[src/rtl/fp_pkg.sv]
// Shared FP8 field layout, magnitude width and converter state encoding.
package fp_pkg;

    localparam int S_BIT = 7;
    localparam int E_MSB = 6;
    localparam int E_LSB = 4;
    localparam int F_MSB = 3;
    localparam int E_W   = E_MSB - E_LSB + 1;
    localparam int MAG_W = 11;

    typedef enum logic [1:0] {
        IDLE  = 2'd0,
        SHIFT = 2'd1,
        SIGN  = 2'd2,
        OUT   = 2'd3
    } state_e;

endpackage

[src/rtl/fp_expand.sv]
// FP8 (S,E3,F4) to two's-complement integer converter: one word in flight,
// magnitude built by a serial shifter, sign applied in a single SIGN step.
module fp_expand
    import fp_pkg::*;
#(
    parameter int OUT_W = 12
) (
    input  logic             clk,
    input  logic             rst,
    input  logic             in_valid,
    output logic             in_ready,
    input  logic [7:0]       in_fp,
    output logic             out_valid,
    input  logic             out_ready,
    output logic [OUT_W-1:0] out_val,
    output logic             busy
);

    state_e             state_q, state_d;
    logic               s_r_q, s_r_d;
    logic [MAG_W-1:0]   mag_q, mag_d;
    logic [E_W-1:0]     cnt_q, cnt_d;
    logic [OUT_W-1:0]   out_val_q, out_val_d;
    logic [OUT_W-1:0]   mag_ext;

    always_ff @(posedge clk) begin
        if (rst) begin
            state_q   <= IDLE;
            s_r_q     <= 1'b0;
            mag_q     <= '0;
            cnt_q     <= '0;
            out_val_q <= '0;
        end else begin
            state_q   <= state_d;
            s_r_q     <= s_r_d;
            mag_q     <= mag_d;
            cnt_q     <= cnt_d;
            out_val_q <= out_val_d;
        end
    end

    always_comb begin
        state_d = state_q;
        case (state_q)
            IDLE:    if (in_valid) state_d = (in_fp[E_MSB:E_LSB] != '0) ? SHIFT : SIGN;
            SHIFT:   if (cnt_q == E_W'(1)) state_d = SIGN;
            SIGN:    state_d = OUT;
            OUT:     if (out_ready) state_d = IDLE;
            default: state_d = IDLE;
        endcase
    end

    // Upper bits of the extended magnitude are always zero, so OUT_W > 12 sign-extends for free.
    assign mag_ext = {{(OUT_W-MAG_W){1'b0}}, mag_q};

    always_comb begin
        s_r_d     = s_r_q;
        mag_d     = mag_q;
        cnt_d     = cnt_q;
        out_val_d = out_val_q;
        case (state_q)
            IDLE: if (in_valid) begin
                s_r_d = in_fp[S_BIT];
                mag_d = {{(MAG_W-F_MSB-1){1'b0}}, in_fp[F_MSB:0]};
                cnt_d = in_fp[E_MSB:E_LSB];
            end
            SHIFT: begin
                mag_d = {mag_q[MAG_W-2:0], 1'b0};
                cnt_d = cnt_q - E_W'(1);
            end
            SIGN:    out_val_d = s_r_q ? -mag_ext : mag_ext;
            default: ;
        endcase
    end

    always_comb begin
        in_ready  = (state_q == IDLE);
        busy      = (state_q != IDLE);
        out_valid = (state_q == OUT);
        out_val   = out_val_q;
    end

endmodule

[config.mk]
export PLATFORM = ihp-sg13g2
export DESIGN_NAME = fp_expand
export DESIGN_NICKNAME = d
export VERILOG_FILES = /design/src/rtl/fp_pkg.sv /design/src/rtl/fp_expand.sv
export SDC_FILE = /design/constraint.sdc
export NUM_CORES = 1
export LEC_CHECK = 0
export ABC_AREA = 0
export ABC_CLOCK_PERIOD_IN_PS = 1270
export BUFFER_PORTS_ARGS = -buffer_cell sg13g2_buf_2
export CAP_MARGIN = 10
export CORE_ASPECT_RATIO = 1.1
export CORE_MARGIN = 25
export CORE_UTILIZATION = 45
export CTS_CLUSTER_SIZE = 7
export DETAILED_ROUTE_END_ITERATION = 8
export PLACE_DENSITY = 0.7
export SYNTH_ARGS = -nofsm -noshare
export SYNTH_HDL_FRONTEND = slang
export SYNTH_SLANG_ARGS = --single-unit
[constraint.sdc]
create_clock -name clk -period 1.27 [get_ports clk]
set_input_delay 0.0635 -clock clk [delete_from_list [all_inputs] [get_ports clk]]
set_output_delay 0.0635 -clock clk [all_outputs]
set_load 0.02 [all_outputs]
# Word-level counts from Yosys, hierarchy flattened
# Cells that the tools add are included.
totals:
  register_bits: 29
  latch_bits: 0
  word_cells: 31
  mem_bits_rw: 0
  n_memories: 0
  romBits: 0
op_classes:
  magnitude_cmp: 0
  n_eq_ne: 7
  n_reduce_logical: 7
  n_div: 0
  n_bitwise: 0
  mux: 10
  multipliers: 0
  addsub: 2
  shifts: 0
ops:
  columns: ["operator", "n"]
  rows:
  - ["case mux 11 bit (2 select lines)", 1]
  - ["two-way mux 12 bit", 1]
  - ["negator 11 -> 12 bit", 1]
  - ["two-way mux 11 bit", 1]
  - ["two-way mux 2 bit", 4]
  - ["case mux 2 bit (4 select lines)", 1]
  - ["case mux 3 bit (2 select lines)", 1]
  - ["== test 2 bit, second input constant", 2]
  - ["!= test 2 bit, second input constant", 2]
  - ["AND reduction 2 bit", 2]
  - ["nonzero test 2 bit", 2]
  - ["== test 3 x 1 -> 1 bit, second input constant", 1]
  - ["two-way mux 3 bit", 1]
  - ["AND reduction 3 bit", 1]
  - ["nonzero test 3 bit", 1]
  - ["subtractor 3 x 1 -> 3 bit, second input constant", 1]
  - ["== test 2 x 1 -> 1 bit, second input constant", 1]
  - ["logical NOT 2 bit", 1]
  - ["!= test 2 x 1 -> 1 bit, second input constant", 1]

# Depth between registers and ports, before layout
# Gate-level depths: netlist of the first run.
depth:
  ltp_word: 4
  depth_mapped: 6

# Worst setup path after synthesis of the first run
# Ideal clock, no wire load.
synth_timing:
  path_type: "register to register"
  startpoint: "reg mag_q[1]"
  endpoint: "reg out_val_q[7] (netlist: out_val[7])"
  setup_ps: 129
  path_slack_ps: 246
  path_buffers: 1
  path_stages_with_launch: 6
  t_arrival_ps: 895
  cell_sequence: "dfrbpq_1 -> or4_1 -> buf_4 -> nor4_1 -> mux2_1 -> nor3_1"
synth_via:
  elab_chain_cells: 2
synth_lines:
  columns: ["element", "line", "rtl"]
  rows:
  - ["start, declared", "fp_expand.sv:21", "logic [MAG_W-1:0] mag_q, mag_d;"]
  - ["start signal, assigned", "fp_expand.sv:36", "mag_q <= mag_d;"]
  - ["negator 11 -> 12 bit", "fp_expand.sv:71", "SIGN: out_val_d = s_r_q ? -mag_ext : mag_ext;"]
  - ["two-way mux 12 bit", "fp_expand.sv:71", null]
  - ["end signal, assigned", "fp_expand.sv:38", "out_val_q <= out_val_d;"]
  - ["end, declared", "fp_expand.sv:23", "logic [OUT_W-1:0] out_val_q, out_val_d;"]
# No other way between the ends.
# A chain may end at the register's enable or synchronous reset.

# Final worst setup path of the first run
# Same ends and word-level chain as after synthesis.

==> flow_summary.toml, run 1 <==
[drt]
remaining_drc_errors = 0
postRouteAntennaNets = 0
dr.pass1.iters = 4
vias = 1447
drt-initial-drc-count = 95
post_drt_wl_per_cell_um = 20.55
viasPerCell = 5.502
drt-total-wl_um = 5404

[die]
die-area_um2 = 17250
die_x_um = 127.5
start_util_pct = 46.59
row_count = 22
ioPinCount = 27
die_y_um = 135.3
core_um2 = 6387
tap_cells = 0

[setup_path]
critPathKind = "reg -> reg"
cp-end-kind = "flop"
worst-path-max-fanout = 7
required_ns = 1.36
crit_path_start_kind = "flop"
arrival_ns = 1.21

[timing]
maxSlewHeadroom_pct = 89.09
rsz0062_at_grt = "no"
skew_ns = 0.003335
hold_slack_ns = 0.03814
final.setup.worst_slack_ns = 0.1484
worst_pin_slew_ns = 0.2735
fin_crit_sh_pct = 88.32
drv_fanout = 0
fin_setup_tns_ns = 0
setup_viol_count_final = 0
slew_viol_final = 0
hold_viol = 0
max_freq_mhz = 891.6
finalCriticalPeriod_ns = 1.122

[worst_hold_path]
hold_path.class = "in -> reg"

[run_status]
status = "finished clean"

[clocking]
path_clk_slew_ns = 0.04
cts_hold_buffers = 0
cts_root_buf = "buf_4"
h-tree-depth = 3
tritoncts = "done"
clockBufferDepth = 2
cts_buffers = 9
post_cts_resized = 0
clk_latency_ns = 0.22
cts_setup_buffers = 0
clock_sinks = 29

[power_and_ir_drop]
leakage_nw = 188.1
ir_worst_vdd_mv = 5.571
power.density_nw_per_um2 = 748.1

[synth]
netlist_area_um2 = 2976
syn_inst = 192
synthDistinctLibCells = 31
yosysTopAreaCell = "dfrbpq_1"
synth.top_cell.area_share_pct = 47.75
yosysWarnings = 1
synth_area_leaders = "dfrbpq_1 (48%), nor2_1 (7.1%), nor3_1 (4.3%)"
yosysSeqAreaShare_pct = 47.75
synth-seq-cells = 29
avgSynthCellArea_um2 = 15.50

[layout]
final_nets = 274
multiInputGateArea_um2 = 1361
syn_to_final_growth_pct = 20.30
ff_latch_area_um2 = 1421
final_cell_mix = "nor2_1 (29), dfrbpq_1 (29), tiehi (29), buf_2 (26), buf_1 (17)"
fill_cells = 372
drive_gt1_share_pct = 14.45
num_antenna_cells = 0

[placed_design]
place_congestion = 0.4823
portBuffers = 26
place_ws_ns = 0.1552
dp_hpwl_um = 4267

[grt]
grt-ovfl-total = 0
antenna_found_initial = 0
grt_pass1_wl_um = 8460
grt.total_usage_pct = 4.568
grt_max_degree = 9
grt_pass1_vias = 1437

[job]
cap_violations = 0
## logic make-up (layout without fill, tap and decap cells)
family | after synthesis | in the layout | synth area share (%)
buffers and inverters | 25 | 68 | 6.281
xor gates and xnor gates | 5 | 5 | 2.439
and+or+nand+nor | 90 | 90 | 27.50
other | 1 | 29 | 0.2439
DFF | 29 | 29 | 47.75
muxes | 5 | 5 | 3.110
AOI/OAI and AO/OA | 37 | 37 | 12.67
## where the power goes
| group | internal, mW | total, mW | switching (mW) |
|---|---|---|---|
| Sequential | 1.42 | 1.50 | 0.0797 |
| Clock | 0.265 | 0.483 | 0.218 |
| Combinational | 0.295 | 0.700 | 0.406 |
| Total | 1.98 | 2.68 | 0.703 |
## flip-flops by register name, indices dropped and copies added, names as in the netlist
name and count:
cnt_q 3, mag_q 11, s_r_q 1, state_q 2, out_val 12
## cell type report
type / count / area share, %
timing repair buffer: 44 / 10.49
clock inverter: 3 / 0.4562
tie: 29 / 5.879
clock buffer: 9 / 3.649
inverter: 12 / 1.825
sequential: 29 / 39.69
multi-input combinational: 137 / 38.01
## routing by layer
layer | routed length [µm] | GRT usage, % | vias to the layer above | part of all wire [%]
Metal5 | 0 | 0 | - | 0
Metal4 | 99 | 0 | 0 | 1.8
Metal3 | 2307 | 6.928 | 16 | 43
Metal2 | 2997 | 11.94 | 621 | 55
Metal1 | - | - | 810 | -
## critical path, stage by stage (launching register included)
cell and delay [ns]:
dfrbpq_1 0.23, or4_1 0.31, nor4_1 0.17, mux2_1 0.20, nor3_1 0.09
## through the flow
step	std cells	area [µm²]	total power [mW]	util (%)
final	263	3580	2.678	56.05
after global routing	263	3580	2.828	56.05
after CTS	262	3563	2.701	55.80
after detailed placement	250	3417	2.212	53.49
after global placement	250	3417	2.199	53.49
after floorplan	220	3179	2.029	-
## worst paths after layout
path	startpoint	to	slack [ns]	cells after the start
max	mag_q[1]	out_val[7]	0.15	4
min	in_fp[4]	cnt_q[0]	0.04	3
max reg2reg	mag_q[1]	out_val[7]	0.15	4
min reg2reg	out_val[11]	out_val[11]	0.30	2
## synthesized netlist by cell type (all sizes together)
cell and n:
a21o 1, a21oi 13, a221oi 4, a22oi 9, and3 1, and4 2
buf 13, dfrbpq 29, inv 12, mux2 5, nand2 8, nand2b 4
nand3 6, nand3b 1, nand4 5, nor2 29, nor2b 7, nor3 14
nor4 5, o21ai 10, or2 4, or3 1, or4 3, tiehi 1
xnor2 3, xor2 2
Note: power is estimated with default switching activity, not from simulation.
==> run 2: changes to the inputs <==
Settings changed: ABC_CLOCK_PERIOD_IN_PS 1270 to 1300.
Clock period 1.27 ns to 1.3 ns, I/O delays scaled along.
==> run 2 against run 1 <==
  * Fmax is 1.3% lower
  * Core utilization shrank 0.085 points
  * Setup slack improved by 0.015 ns
  * Final area is 0.15% lower
  * Combinational power is essentially flat
  * Cell count shrank 0.76%
  * Global-route usage about the same
  * Clock-buffer cell count unchanged
  * Via count grew 1.0%
  * Die area is the same
  * Clock skew up 0.00079 ns
  * Register-to-register slack about the same
==> flow_summary.toml, run 2 (synthesis results as in run 1) <==
[grt]
grt-ovfl-total = 0
grt_pass1_vias = 1519
grt_max_degree = 9
grt_pass1_wl_um = 8654
grt.total_usage_pct = 4.544
antenna_found_initial = 0

[timing]
drv_fanout = 0
hold_slack_ns = 0.02014
hold_viol = 0
max_freq_mhz = 879.7
rsz0062_at_grt = "no"
skew_ns = 0.004128
slew_viol_final = 0
maxSlewHeadroom_pct = 88.92
fin_setup_tns_ns = 0
fin_crit_sh_pct = 87.44
finalCriticalPeriod_ns = 1.137
worst_pin_slew_ns = 0.2777
setup_viol_count_final = 0
final.setup.worst_slack_ns = 0.1633

[layout]
final_nets = 272
drive_gt1_share_pct = 15.33
num_antenna_cells = 0
final_cell_mix = "nor2_1 (29), dfrbpq_1 (29), tiehi (29), buf_2 (27), inv_1 (15)"
largest_register_ffs = 12
syn_to_final_growth_pct = 20.12

[power_and_ir_drop]
ir_worst_vdd_mv = 4.979
power.density_nw_per_um2 = 736.5
leakage_nw = 186.0
power_mw = 2.633

[setup_path]
r2r_start = "mag_q[1]"
required_ns = 1.39
reg2reg_to = "out_val[7]"
crit_path_end = "out_val[7]"
cp-end-kind = "flop"
crit_path_start_kind = "flop"
critPathKind = "reg -> reg"
worst-r2r-cell-count = 4
arrival_ns = 1.23
cp-startpoint = "mag_q[1]"
worst-path-max-fanout = 7
r2r_slack_ns = 0.16

[drt]
postRouteAntennaNets = 0
vias = 1462
viasPerCell = 5.602
dr.pass1.iters = 3
drt-total-wl_um = 5263
post_drt_wl_per_cell_um = 20.16
remaining_drc_errors = 0
drt-initial-drc-count = 55

[job]
cap_violations = 0

[die]
ioPinCount = 27
core_um2 = 6387
tap_cells = 0
row_count = 22
die-area_um2 = 17250
start_util_pct = 46.59
die_y_um = 135.3
die_x_um = 127.5

[worst_hold_path]
hold_path.class = "in -> reg"
hp-start = "in_fp[7]"

[clocking]
clk_latency_ns = 0.22
post_cts_resized = 0
cts_hold_buffers = 0
clock_sinks = 29
h-tree-depth = 3
cts_root_buf = "buf_4"
clockBufferDepth = 2
path_clk_slew_ns = 0.04
cts_buffers = 9
cts_setup_buffers = 0
tritoncts = "done"

[placed_design]
place_ws_ns = 0.1801
portBuffers = 26
dp_hpwl_um = 4085
place_congestion = 0.4812

[run_status]
status = "finished clean"
run 2: worst max-delay path, cell delays in order (launching register included):
cell,delay [ns]
dfrbpq_1,0.23
or4_1,0.32
nor4_1,0.17
mux2_1,0.20
nor3_1,0.09
run 2: final cells by class:
cell class,count,area (µm²)
Fill cell,379,2812
Sequential cell,29,1421
Multi-Input combinational cell,137,1361
Timing Repair Buffer,42,370.1
Tie cell,29,210.5
Clock buffer,9,130.6
Inverter,12,65.32
Clock inverter,3,16.33
run 2: how the worst min path moves through the flow:
stage,end,slack [ns],cells past startpoint
floorplan,s_r_q,0.17,2
global placement,s_r_q,0.25,3
detailed placement,s_r_q,0.25,3
CTS,s_r_q,0.02,3
global route,s_r_q,0.01,3
finish,s_r_q,0.02,3
run 2: power by group:
group	internal [mW]	switching, mW
logic	0.299	0.398
clock network	0.259	0.220
registers	1.38	0.0740
run 2: metrics by stage:
stage	instance area [µm²]	utilization, %	instances
floorplan	3179	-	220
global placement	3427	53.66	249
detailed placement	3427	53.66	249
CTS	3574	55.97	261
global route	3574	55.97	261
finish	3574	55.97	261
run 2: metal layers:
layer / global-route usage [%] / wire [µm] / up-vias
Metal1: - / - / 805
Metal2: 11.64 / 2919 / 651
Metal3: 7.075 / 2323 / 6
Metal4: 0 / 21 / 0
Metal5: 0 / 0 / -
==> run 3: changes to the inputs <==
Settings changed: CELL_PAD_IN_SITES_DETAIL_PLACEMENT set to 0, CELL_PAD_IN_SITES_GLOBAL_PLACEMENT set to 1, CORE_UTILIZATION 45 to 48, PLACE_DENSITY 0.7 to 0.9.
==> run 3 against run 2 <==
  * Combinational power fell by 3%
  * Cell count unchanged
  * Clock-buffer cell count did not move
  * Flip-flop and latch count unchanged
  * Wire length increased by 1.0%
  * First-iteration DRC count increased by 85%
  * Largest power group unchanged
  * Critical path type unchanged
  * Fmax is 0.47% higher
  * Clock power about the same
  * Setup slack gained 0.0053 ns
  * Hold slack improved by 0.0040 ns
==> flow_summary.toml, run 3 (synthesis results as in run 1) <==
[run_status]
status = "finished clean"

[placed_design]
portBuffers = 26
dp_hpwl_um = 4147
placed_cells_incl_taps = 249
place_congestion = 0.4968

[grt]
grt_max_degree = 9
grt-ovfl-total = 0
grt_pass1_vias = 1499
antenna_found_initial = 0
grt.total_usage_pct = 4.707
grt_pass1_wl_um = 8647

[timing]
setup_viol_count_final = 0
skew_ns = 0.005318
drv_fanout = 0
fin_crit_sh_pct = 87.03
hold_slack_ns = 0.02414
finalCriticalPeriod_ns = 1.131
hold_viol = 0
worst_pin_slew_ns = 0.2719
slew_viol_final = 0
fin_setup_tns_ns = 0
maxSlewHeadroom_pct = 89.16
rsz0062_at_grt = "no"
max_freq_mhz = 883.8

[clocking]
cts_setup_buffers = 0
clock_sinks = 29
cts_root_buf = "buf_4"
cts_hold_buffers = 0
clockBufferDepth = 2
post_cts_resized = 0
h-tree-depth = 3
cts_buffers = 9
path_clk_slew_ns = 0.04
clk_latency_ns = 0.22
tritoncts = "done"

[layout]
syn_to_final_growth_pct = 19.57
fill_cells = 335
fin_util_pct = 60.25
drive_gt1_share_pct = 14.94
num_antenna_cells = 0
instances_no_fill = 261
final_cell_mix = "nor2_1 (29), dfrbpq_1 (29), tiehi (29), buf_2 (27)"
largest_register_ffs = 12
final_nets = 272

[die]
row_count = 21
core_um2 = 5906
die_x_um = 125.1
tap_cells = 0
ioPinCount = 27
die_y_um = 132.6
die-area_um2 = 16580
start_util_pct = 50.38

[drt]
vias = 1437
drt-total-wl_um = 5316
wl_metal2_um = 2912
post_drt_wl_per_cell_um = 20.37
dr_wl_metal4_um = 58
postRouteAntennaNets = 0
dr_wl_metal3_um = 2345
dr.pass1.iters = 4
viasPerCell = 5.506
drt-initial-drc-count = 102
remaining_drc_errors = 0

[power_and_ir_drop]
power.density_nw_per_um2 = 736.3
ir_worst_vdd_mv = 5.835
power_mw = 2.620
leakage_nw = 158.4

[setup_path]
crit_path_start_kind = "flop"
crit_path_end = "out_val[7]"
cp-startpoint = "mag_q[1]"
r2r_slack_ns = 0.17
r2r_start = "mag_q[1]"
critPathKind = "reg -> reg"
arrival_ns = 1.22
worst-path-max-fanout = 7
reg2reg_to = "out_val[7]"
worst-r2r-cell-count = 4
required_ns = 1.39
cp-end-kind = "flop"

[worst_hold_path]
hold_path.class = "in -> reg"

[job]
cap_violations = 0
-- run 3: how the worst min path moves through the flow --
stage               cells past startpoint  slack, ns           to     start
floorplan                               2       0.17        s_r_q  in_fp[7]
global placement                        2       0.25  out_val[11]       rst
detailed placement                      3       0.26        s_r_q  in_fp[7]
CTS                                     2       0.02  out_val[11]       rst
global route                            2       0.02  out_val[11]       rst
finish                                  2       0.02  out_val[11]       rst
-- run 3: through the flow --
stage	worst slack, ns	area, µm²
after floorplan	0.2757	3179
after global placement	0.2151	3411
after detailed placement	0.1881	3411
after CTS	0.1739	3558
after global routing	0.1037	3558
final	0.1686	3558
-- run 3: worst max-delay path, stage by stage (launching register included) --
cell,delay (ns)
dfrbpq_1,0.23
or4_1,0.31
nor4_1,0.16
mux2_1,0.20
nor3_1,0.10
-- run 3: area by class of cell --
cell class                 instances  area, µm²  area share (%)
clock buffer                       9      130.6           3.672
clock inverter                     3      16.33          0.4589
inverter                          12      65.32           1.836
multi-input combinational        137       1361           38.25
sequential                        29       1421           39.93
tie                               29      210.5           5.915
timing repair buffer              42      353.8           9.944
-- run 3: routing by layer --
metal | up-vias | part of all wire, % | global-route usage [%]
Metal1 | 804 | - | -
Metal5 | - | 0 | 0
Metal3 | 8 | 44 | 7.623
Metal2 | 625 | 55 | 11.66
Metal4 | 0 | 1.1 | 0
-- run 3: power breakdown --
part	total (mW)	internal, mW	switching (mW)
registers	1.46	1.38	0.0770
clock network	0.482	0.259	0.222
logic	0.678	0.288	0.391
total	2.62	1.93	0.690
